### src/rtl/div_pkg.sv
// Shared definitions for the restoring divider.
//   DIV_N_DEFAULT : default operand/result width.
//   STATE_W       : width of the divider FSM state encoding.
//   S_IDLE/S_RUN/S_DONE : FSM state encodings.
package div_pkg;

  localparam int DIV_N_DEFAULT = 8;

  localparam int STATE_W = 2;
  localparam logic [STATE_W-1:0] S_IDLE = 2'd0;
  localparam logic [STATE_W-1:0] S_RUN  = 2'd1;
  localparam logic [STATE_W-1:0] S_DONE = 2'd2;

endpackage

### src/rtl/full_adder.sv
// One-bit full adder cell, the building block of the ripple subtractor.
//   a_i, b_i : operand bits
//   ci_i     : carry in
//   s_o      : sum bit
//   co_o     : carry out
module full_adder (
  input  logic a_i,
  input  logic b_i,
  input  logic ci_i,
  output logic s_o,
  output logic co_o
);

  assign s_o  = a_i ^ b_i ^ ci_i;
  assign co_o = (a_i & b_i) | (ci_i & (a_i ^ b_i));

endmodule

### src/rtl/sub_borrow_nbit.sv
// W-bit ripple subtractor: diff = a - b, borrow set when b > a.
// Built as a + ~b + 1, so a final carry-out of 1 means "no borrow".
//   a, b   : unsigned operands, W bits
//   diff   : a - b modulo 2**W
//   borrow : 1 when a < b
module sub_borrow_nbit #(
  parameter int W = 9
) (
  input  logic [W-1:0] a,
  input  logic [W-1:0] b,
  output logic [W-1:0] diff,
  output logic         borrow
);

  logic [W:0]   carry;
  logic [W-1:0] b_n;

  assign b_n      = ~b;
  assign carry[0] = 1'b1;

  for (genvar i = 0; i < W; i++) begin : g_fa
    full_adder u_fa (
      .a_i  (a[i]),
      .b_i  (b_n[i]),
      .ci_i (carry[i]),
      .s_o  (diff[i]),
      .co_o (carry[i+1])
    );
  end

  assign borrow = ~carry[W];

endmodule

### src/rtl/restoring_div_nbit.sv
// Sequential unsigned restoring divider, one quotient bit per clock, MSB first.
//   clk, rst      : clock, synchronous active-high reset
//   start         : request a division (accepted in IDLE or DONE only)
//   dividend      : N-bit unsigned dividend, captured on accepted start
//   divisor       : N-bit unsigned divisor, captured on accepted start
//   busy          : high while iterating; start is ignored then
//   done          : one-cycle pulse, results valid
//   quotient      : N-bit quotient (all ones on divide by zero)
//   remainder     : N-bit remainder (dividend on divide by zero)
//   div_by_zero   : set with done when the captured divisor was zero
//   dbg_state_o   : current FSM state, for observation only
//
// Handshake: start is a request sampled on every rising edge; it is taken
// only when busy is low. Results are stable from the done cycle until the
// next accepted start, and are not meaningful again until the next done.
module restoring_div_nbit
  import div_pkg::*;
#(
  parameter int N = DIV_N_DEFAULT
) (
  input  logic               clk,
  input  logic               rst,
  input  logic               start,
  input  logic [N-1:0]       dividend,
  input  logic [N-1:0]       divisor,
  output logic               busy,
  output logic               done,
  output logic [N-1:0]       quotient,
  output logic [N-1:0]       remainder,
  output logic               div_by_zero,
  output logic [STATE_W-1:0] dbg_state_o
);

  localparam int CW = $clog2(N);
  localparam logic [CW-1:0] CNT_LAST = CW'(N - 1);

  logic [STATE_W-1:0] state_q, state_d;
  logic [CW-1:0]      cnt_q, cnt_d;
  logic [N-1:0]       dsr_q, dsr_d;
  logic [N-1:0]       quo_q, quo_d;
  logic [N-1:0]       rem_q, rem_d;
  logic               dbz_q, dbz_d;

  logic               accept;
  logic               dsr_zero;
  logic [N:0]         trial_a;
  logic [N:0]         trial_b;
  logic [N:0]         trial_diff;
  logic               trial_borrow;
  logic               unused_diff_msb;

  assign accept   = start && (state_q != S_RUN);
  assign dsr_zero = (divisor == '0);

  // quo_q starts as the dividend and shifts left each iteration: its MSB
  // feeds the partial remainder, its LSB receives the new quotient bit.
  assign trial_a = {rem_q, quo_q[N-1]};
  assign trial_b = {1'b0, dsr_q};

  // N+1 bits so a divisor with its MSB set can never overflow the trial.
  sub_borrow_nbit #(.W(N + 1)) u_sub (
    .a      (trial_a),
    .b      (trial_b),
    .diff   (trial_diff),
    .borrow (trial_borrow)
  );

  // When there is no borrow the difference is below the divisor, so its
  // top bit is always zero and only N bits are kept.
  assign unused_diff_msb = trial_diff[N];

  // State register
  always_ff @(posedge clk) begin
    if (rst) begin
      state_q <= S_IDLE;
    end else begin
      state_q <= state_d;
    end
  end

  // Next-state logic
  always_comb begin
    state_d = state_q;
    case (state_q)
      S_IDLE, S_DONE: begin
        if (accept) begin
          state_d = dsr_zero ? S_DONE : S_RUN;
        end else begin
          state_d = S_IDLE;
        end
      end
      S_RUN: begin
        if (cnt_q == '0) begin
          state_d = S_DONE;
        end
      end
      default: state_d = S_IDLE;
    endcase
  end

  // Output logic
  always_comb begin
    busy        = (state_q == S_RUN);
    done        = (state_q == S_DONE);
    quotient    = quo_q;
    remainder   = rem_q;
    div_by_zero = dbz_q;
    dbg_state_o = state_q;
  end

  // Datapath next values
  always_comb begin
    cnt_d = cnt_q;
    dsr_d = dsr_q;
    quo_d = quo_q;
    rem_d = rem_q;
    dbz_d = dbz_q;
    if (accept) begin
      dsr_d = divisor;
      if (dsr_zero) begin
        quo_d = '1;
        rem_d = dividend;
        dbz_d = 1'b1;
        cnt_d = '0;
      end else begin
        quo_d = dividend;
        rem_d = '0;
        dbz_d = 1'b0;
        cnt_d = CNT_LAST;
      end
    end else if (state_q == S_RUN) begin
      quo_d = {quo_q[N-2:0], ~trial_borrow};
      // Restore on borrow: keep the shifted partial remainder unchanged.
      rem_d = trial_borrow ? trial_a[N-1:0] : trial_diff[N-1:0];
      cnt_d = (cnt_q == '0) ? '0 : cnt_q - CW'(1);
    end
  end

  // Datapath registers
  always_ff @(posedge clk) begin
    if (rst) begin
      cnt_q <= '0;
      dsr_q <= '0;
      quo_q <= '0;
      rem_q <= '0;
      dbz_q <= 1'b0;
    end else begin
      cnt_q <= cnt_d;
      dsr_q <= dsr_d;
      quo_q <= quo_d;
      rem_q <= rem_d;
      dbz_q <= dbz_d;
    end
  end

endmodule

### config.mk
export PLATFORM = asap7
export DESIGN_NAME = restoring_div_nbit
export DESIGN_NICKNAME = d
export VERILOG_FILES = /design/src/rtl/div_pkg.sv /design/src/rtl/full_adder.sv /design/src/rtl/sub_borrow_nbit.sv /design/src/rtl/restoring_div_nbit.sv
export SDC_FILE = /design/constraint.sdc
export NUM_CORES = 1
export LEC_CHECK = 0
export BUFFER_PORTS_ARGS = -buffer_cell BUFx4_ASAP7_75t_R
export CAP_MARGIN = 20
export CORE_ASPECT_RATIO = 0.6
export CORE_MARGIN = 1.5
export CORE_UTILIZATION = 30
export CORNER = WC
export CTS_CLUSTER_DIAMETER = 25
export DETAILED_ROUTE_END_ITERATION = 8
export SYNTH_ARGS = -nofsm -noshare
export SYNTH_HDL_FRONTEND = slang
export SYNTH_HIERARCHICAL = 1
export SYNTH_MINIMUM_KEEP_SIZE = 0
export SYNTH_SLANG_ARGS = --single-unit
### constraint.sdc
# times in ps, capacitances in fF
create_clock -name clk -period 1870 [get_ports clk]
set_clock_uncertainty 5 [all_clocks]
set_input_delay 93.5 -clock clk [delete_from_list [all_inputs] [get_ports clk]]
set_output_delay 93.5 -clock clk [all_outputs]
set_load 3 [all_outputs]
==> results of run 1 <==
## sequential cells by signal, summed over array words and instances (netlist names)
name and flops:
dsr_q 8, quotient 8, remainder 8, cnt_q 3, dbg_state_o 2, div_by_zero 1
## final cells by class
class                   count  area share, %
clock buffers               8           2.77
tie cells                   2          0.268
repair buffers             41           12.6
flip-flops and latches     30           26.8
inverters                  67           11.4
multi-input cells         114           41.3
well taps                  54           4.82
## critical path, cell delays in order, from the launching register on
cell and delay, ps:
DFFHQNx1 95, INVx1 34, FAx1 52, INVx3 20, FAx1 45, INVx3 20, FAx1 45, INVx3 20
FAx1 45, INVx3 20, FAx1 45, INVx3 20, FAx1 45, INVx3 20, FAx1 45, INVx3 20
FAx1 46, INVx3 20, FAx1 45, INVx3 21, INVx3 40, NOR2x1 30, AO21x1 36, AO21x1 33
AOI221x1 23
## worst max path at each step
stage	cells after the start	slack, ps	to
5_1_grt	24	895	remainder[7]
6_report	24	951	remainder[5]
3_3_place_gp	24	955	remainder[1]
4_1_cts	24	939	remainder[7]
3_5_place_dp	24	945	remainder[7]
2_1_floorplan	26	894	remainder[6]
## layout by cell type, fill, tap and decap left out
cell	instances
OR3x1	9
OA21x2	3
OR5x1	1
AO32x1	1
INVx3	27
BUFx4f	1
BUFx4	44
INVx1	40
BUFx2	3
OR4x1	1
NAND3x1	1
AOI221x1	8
AO221x2	1
OA211x2	19
AO21x1	24
NOR3x1	1
DFFHQNx1	30
FAx1	9
AND2x2	4
NAND2x1	9
AND4x1	4
NOR2x1	8
BUFx10	1
AOI22x1	7
TIELOx1	1
TIEHIx1	1
AOI21x1	3
AOI211x1	1
## stage by stage
step / utilization [%] / hold slack (ps) / cell area [µm²]
2_1_floorplan: - / 76.6 / 28.8
3_3_place_gp: 34.6 / 81.7 / 31.7
3_5_place_dp: 34.6 / 83.0 / 31.7
4_1_cts: 35.6 / 44.7 / 32.6
5_1_grt: 35.6 / 42.8 / 32.6
6_report: 35.6 / 44.6 / 32.6
## layer usage
layer | up-vias | wire [µm] | track usage [%]
M7 | - | 0 | 0
M6 | 0 | 0 | 0
M5 | 0 | 23 | 1.37
M4 | 32 | 57 | 2.17
M3 | 123 | 236 | 7.32
M2 | 1086 | 274 | 11.3
M1 | 783 | - | -
## power by group through the flow
stage          clock network (mW)  registers, mW  logic [mW]
3_5_place_dp                    0         0.0186      0.0191
6_report                   0.0122         0.0181      0.0189
5_1_grt                    0.0127         0.0181      0.0201
4_1_cts                    0.0122         0.0181      0.0192
3_3_place_gp                    0         0.0186      0.0190
2_1_floorplan                   0         0.0184      0.0169
==> impl_metrics.yaml, run 1 <==
run_status:
  outcome: "finished, final reports clean"
timing:
  drv_slew: 0
  min_period_ps: 919
  worst_slew_margin_rel_pct: 34.7
  tns_ps: 0
  setup_viol: 0
  finalHoldViolCount: 0
  setup_ws_ps: 951
  fmax_ghz: 1.09
  rsz0062_at_grt: "false"
  worst_pin_slew_ps: 209
  period_share_pct: 49.1
global_routing:
  grt_use_total_pct: 4.52
  grt_pass1_wl_um: 935
  gr-total-overflow: 0
  grt_max_degree: 25
  first_global_vias: 1860
power_and_ir_drop:
  internal-power_uw: 32.2
  p_leak_nw: 370
  powerDensity_nw_per_um2: 1510
  report.power.total_uw: 49.2
  netSwitchingPower_uw: 16.6
  netSwitchingFraction_pct: 33.8
  pwr-share-seq_pct: 36.7
  power_frac_comb_pct: 38.5
  ir_drop_v: 0.000360
  clockPowerShare_pct: 24.7
critical_path:
  r2r-start: "quotient[7]"
  worst_setup_path_end_kind: "flip-flop"
  crit_start: "quotient[7]"
  critPathMaxFanout: 17
  r2r_end: "remainder[5]"
  required_ps: 1920
  worstPathArrival_ps: 969
  reg2regPathDepth: 24
  start_kind: "flip-flop"
  critPathKind: "reg2reg"
  regToRegSetupSlack_ps: 951
clock_tree:
  cts_resized: 0
  htreeDepth: 2
  cts.root.buffer_cell: "BUFx4"
  hold_buffers: 0
  cts.clk_slew.worst_paths_ps: 32
  clock_sinks: 30
  clock_latency_ps: 79
  cts_tree: "built"
  clk_path_buf_depth: 2
  cts_setup_buffers: 0
  cts_buffers: 5
final_layout:
  multiInputGateArea_um2: 13.5
  final_net_count: 289
  final_cells: 316
  n_antenna_cell: 0
  seq_area_um2: 8.75
  n_fill_cell: 471
  areaGrowthSynthToFinish_pct: 13.5
  layout-drive-gt1-share_pct: 39.3
route:
  drtIter0Drc: 29
  drt-pass1-iter-count: 3
  ant_nets: 0
  routedWlPerCell_um: 1.87
  drc: 0
  via_per_inst: 6.41
  routed_wirelength_um: 591
  vias: 2024
placed_design:
  dp.cells: 308
  hpwl_um: 459
  gp_congestion: 0.516
  io_buffers: 39
  preCtsSetupSlack_ps: 945
floorplanning:
  dieArea_um2: 166
  core_area_um2: 91.7
  rows: 27
  start_util_pct: 31.4
  die_h_um: 10.6
  fp.dieW_um: 15.6
  num_io_pins: 40
run:
  max-cap-violations: 0
synthesis:
  syn_inst: 246
  ys_warn_count: 42
  syn-cell-area_um2: 28.8
  syn_nets: 274
  syn_avg_cell_area_um2: 0.117
min_path:
  holdCritStartpoint: "rst"
  hold_end: "cnt_q[1]"
  hold_class: "in2reg"
  hold_depth: 2
Power figures use the tool's default switching activity.
==> run 2: changes to the inputs <==
- ABC_AREA: default -> 1
- clock period: 1870 -> 915 ps (I/O delays scaled with it)
==> impl_metrics.yaml, run 2 <==
route:
  drtIter0Drc: 56
  routedWlPerCell_um: 1.70
  dr_wl_m4_um: 54
  drc: 0
  ant_nets: 0
  wl_m2_um: 288
  routed_wirelength_um: 595
  drt-pass1-iter-count: 2
  vias: 2086
  via_per_inst: 5.96
  m3_length_um: 232
floorplanning:
  core_area_um2: 91.7
  dieArea_um2: 165
  fp.dieW_um: 15.6
  num_io_pins: 40
  rows: 27
  die_h_um: 10.6
  start_util_pct: 31.2
final_layout:
  layout-drive-gt1-share_pct: 42.2
  layout_common_cells: "BUFx4, INVx1, DFFHQNx1, OA21x2, INVx3"
  final_util_pct: 38.7
  final_net_count: 323
  final_common_cell: "BUFx4"
  final_cells: 350
  n_fill_cell: 478
  n_antenna_cell: 0
  areaGrowthSynthToFinish_pct: 24.0
  final_area_um2: 35.5
critical_path:
  worst_path_largest_cell_delay_ps: 84
  worstPathArrival_ps: 939
  reg2regPathDepth: 26
  start_kind: "flip-flop"
  r2r-start: "dsr_q[0]"
  required_ps: 969
  critPathMaxFanout: 5
  crit_family: "adder cells"
  path_buf_inv: 14
  worst_setup_path_end_kind: "flip-flop"
  critPathKind: "reg2reg"
  r2r_end: "remainder[2]"
  cpMaxStageDelayCell: "DFFHQNx1"
  regToRegSetupSlack_ps: 31
  crit_top_cell: "INVx3"
power_and_ir_drop:
  p_leak_nw: 415
  powerDensity_nw_per_um2: 2990
  ir_drop_v: 0.000738
timing:
  period_share_pct: 96.6
  finalHoldViolCount: 0
  rsz0062_at_grt: "true"
  min_period_ps: 884
  hold_slack_ps: 4.47
  fmax_ghz: 1.13
  worst_slew_margin_rel_pct: 32.9
  drv_slew: 0
  setup_viol: 0
  worst_pin_slew_ps: 215
run_status:
  outcome: "finished, final reports clean"
global_routing:
  grtUsagem3_pct: 7.11
  grt_max_degree: 25
  busiest_layer: "M2"
  first_global_vias: 1904
  grt.m2_usage_pct: 11.6
  grt_use_total_pct: 4.55
  grt_pass1_wl_um: 947
  grt_util_m4_pct: 2.47
  gr-total-overflow: 0
synthesis:
  syn_inst: 246
  syn-cell-area_um2: 28.7
  syn_nets: 274
  ys_warn_count: 42
  syn_avg_cell_area_um2: 0.116
placed_design:
  hpwl_um: 445
  io_buffers: 39
  dp.cells: 332
  placed_area_um2: 33.8
  gp_congestion: 0.509
clock_tree:
  cts_tree: "built"
  cts_buffers: 5
  clock_sinks: 30
  clock_latency_ps: 81
  clk_path_buf_depth: 2
  htreeDepth: 2
  hold_buffers: 0
  cts.clk_slew.worst_paths_ps: 33
  cts.root.buffer_cell: "BUFx4"
min_path:
  hold_end: "quotient[2]"
  hold_depth: 3
  holdCritStartpoint: "dividend[2]"
  hold_class: "in2reg"
run:
  max-cap-violations: 0
[run 2: cell types whose count changed in the layout (fill, tap and decap cells not counted), moves of 8 or more]
cell      delta
OR3x1        -9
NAND3x1      +8
AOI221x1     -8
OA21x2      +25
INVx1       -10
NAND2x1     +15
OAI21x1     +10
OA211x2     -19
AOI21x1     +19
[run 2: metal layers]
metal  vias to the layer above  share of wire, %
M7                           -                 0
M6                           0                 0
M5                           0               3.2
M4                          25               9.1
M3                         100                39
M2                        1127                48
M1                         834                 -
[run 2: worst max-delay path by stage]
stage / startpoint / endpoint / cells past startpoint
floorplan: quotient[7] / remainder[7] / 25
global placement: dsr_q[0] / remainder[3] / 26
detailed placement: dsr_q[0] / remainder[0] / 26
CTS: dsr_q[0] / remainder[0] / 26
global route: dsr_q[0] / remainder[3] / 26
finish: dsr_q[0] / remainder[2] / 26
[run 2: power by group]
group          internal, mW  total (mW)  switching, mW  leakage [nW]
registers            0.0347      0.0363        0.00159          84.0
logic                0.0207      0.0459         0.0248           318
clock network        0.0123      0.0238         0.0114          13.9
[run 2: tightest hold or removal path: cells and delay by family]
kind / cells / cell delay (ps)
AOI/OAI and AO/OA: 2 / 32
buffers and inverters: 1 / 36
[run 2: timing repair]
item / in CTS / in global routing
setup buffers: 0 / 8
gates resized for setup: 0 / 8
setup endpoints to repair: 0 / 8
[run 2: cell type report]
| cell class | instances | area (µm²) | share of cell area [%] |
|---|---|---|---|
| clock buffers | 8 | 0.860 | 2.42 |
| inverters | 63 | 3.66 | 10.3 |
| multi-input cells | 141 | 15.5 | 43.6 |
| flip-flops and latches | 30 | 8.75 | 24.6 |
| well taps | 54 | 1.57 | 4.43 |
| tie cells | 2 | 0.0875 | 0.246 |
| repair buffers | 52 | 5.12 | 14.4 |
[run 2: through the flow]
| stage | setup WS [ps] | total power, mW | TNS (ps) |
|---|---|---|---|
| after detailed placement | 8.81 | 0.0808 | 0 |
| after floorplan | 1.07 | 0.0721 | 0 |
| after CTS | 4.32 | 0.104 | 0 |
| after global routing | -10.5 | 0.110 | -70.6 |
| final | 30.9 | 0.106 | 0 |
| after global placement | 22.5 | 0.0805 | 0 |
==> run 3: changes to the inputs <==
--- a/config.mk
+++ b/config.mk
@@ -16,2 +16,4 @@
 export DETAILED_ROUTE_END_ITERATION = 8
+export GPL_ROUTABILITY_DRIVEN = 0
+export PLACE_DENSITY = 0.54
 export SYNTH_ARGS = -nofsm -noshare
==> constraint.sdc (replaced) <==
# times in ps, capacitances in fF
create_clock -name clk -period 915 [get_ports clk]
set_clock_uncertainty 5 [all_clocks]
set_input_delay 91.5 -clock clk [delete_from_list [all_inputs] [get_ports clk]]
set_output_delay 91.5 -clock clk [all_outputs]
set_load 3 [all_outputs]
==> impl_metrics.yaml, run 3 (synthesis gave the netlist of run 2 again) <==
route:
  drtIter0Drc: 36
  dr_wl_m4_um: 40
  vias: 1972
  drt-pass1-iter-count: 3
  ant_nets: 0
  wl_m2_um: 281
  highest_layer: "M5"
  routed_wirelength_um: 570
  routedWlPerCell_um: 1.66
  m3_length_um: 219
  drc: 0
  via_per_inst: 5.75
min_path:
  holdCritStartpoint: "dividend[4]"
  hold_class: "in2reg"
global_routing:
  grt_max_degree: 27
  first_global_vias: 1897
  grt_pass1_wl_um: 934
  grt_use_total_pct: 4.55
  gr-total-overflow: 0
power_and_ir_drop:
  powerDensity_nw_per_um2: 2990
  ir_drop_v: 0.000676
  p_leak_nw: 403
final_layout:
  areaGrowthSynthToFinish_pct: 21.8
  final_common_cell: "BUFx4"
  final_util_pct: 38.0
  final_net_count: 316
  n_fill_cell: 483
  final_cells: 343
  layout-drive-gt1-share_pct: 40.8
  n_antenna_cell: 0
  layout_common_cells: "BUFx4, INVx1, DFFHQNx1, OA21x2, INVx3"
floorplanning:
  start_util_pct: 31.2
  die_h_um: 10.6
  dieArea_um2: 165
  rows: 27
  core_area_um2: 91.7
  fp.dieW_um: 15.6
  num_io_pins: 40
timing:
  setup_ws_ps: 41.7
  fmax_ghz: 1.15
  min_period_ps: 873
  worst_pin_slew_ps: 204
  setup_viol: 0
  finalHoldViolCount: 0
  period_share_pct: 95.4
  hold_slack_ps: 52.5
  tns_ps: 0
  drv_slew: 0
  worst_slew_margin_rel_pct: 36.1
run_status:
  outcome: "finished, final reports clean"
placed_design:
  dp.cells: 335
  io_buffers: 39
  hpwl_um: 454
  preCtsSetupSlack_ps: -17.4
clock_tree:
  cts.root.buffer_cell: "BUFx4"
  clock_sinks: 30
  cts_buffers: 5
  cts.clk_slew.worst_paths_ps: 31
  htreeDepth: 2
  clock_latency_ps: 79
  cts_tree: "built"
  clk_path_buf_depth: 2
  hold_buffers: 0
critical_path:
  start_kind: "flip-flop"
  critPathMaxFanout: 15
  crit_path_end: "remainder[1]"
  critPathKind: "reg2reg"
  regToRegSetupSlack_ps: 42
  crit_start: "dsr_q[0]"
  required_ps: 967
  worst_setup_path_end_kind: "flip-flop"
  r2r-start: "dsr_q[0]"
  r2r_end: "remainder[1]"
  worstPathArrival_ps: 926
  reg2regPathDepth: 25
run:
  max-cap-violations: 0
run 3: worst min-delay path by stage:
stage                             end  depth (start not counted)
final                     quotient[4]                          3
after global routing         dsr_q[1]                          2
after CTS                 quotient[4]                          3
after detailed placement  div_by_zero                          1
after global placement    div_by_zero                          1
after floorplan           div_by_zero                          1
run 3: layout make-up:
class                   count  area (µm²)  area share (%)
multi-input cells         141        15.5            44.3
tie cells                   2      0.0875           0.251
clock buffers               8       0.904            2.59
repair buffers             45        4.42            12.7
well taps                  54        1.57            4.51
flip-flops and latches     30        8.75            25.1
inverters                  63        3.69            10.6
run 3: report_power, final:
group / leakage, nW / total (mW) / switching, mW / internal, mW
Combinational: 303 / 0.0435 / 0.0242 / 0.0190
Clock: 15.3 / 0.0244 / 0.0108 / 0.0136
Sequential: 84.0 / 0.0364 / 0.00159 / 0.0347
Total: 403 / 0.104 / 0.0366 / 0.0673
run 3: what timing repair did:
item	in CTS	in global routing
setup buffers	0	0
setup endpoints to repair	8	8
resized for setup	1	5
run 3: critical path: stages, from the launching register on:
cell,delay [ps]
DFFHQNx1,82
INVx2,22
INVx3,13
FAx1,46
INVx3,20
FAx1,45
INVx3,20
FAx1,45
INVx3,20
FAx1,45
INVx3,20
FAx1,45
INVx3,21
FAx1,46
INVx3,20
FAx1,45
INVx3,20
FAx1,46
INVx3,20
FAx1,46
INVx3,21
INVx3,18
INVx6,18
OA21x2,39
AO21x1,36
AOI21x1,19
run 3: metal layers:
layer  vias to the layer above  track usage (%)
M6                           0                0
M5                           0             1.85
M2                        1048             11.4
M4                          30             2.21
M7                           -                0
M1                         820                -
M3                          74             6.98
run 3: metrics by stage:
| step | area (µm²) | total power [mW] |
|---|---|---|
| after detailed placement | 33.9 | 0.0811 |
| after floorplan | 28.7 | 0.0721 |
| final | 34.9 | 0.104 |
| after global routing | 34.9 | 0.109 |
| after global placement | 33.9 | 0.0809 |
| after CTS | 34.8 | 0.105 |
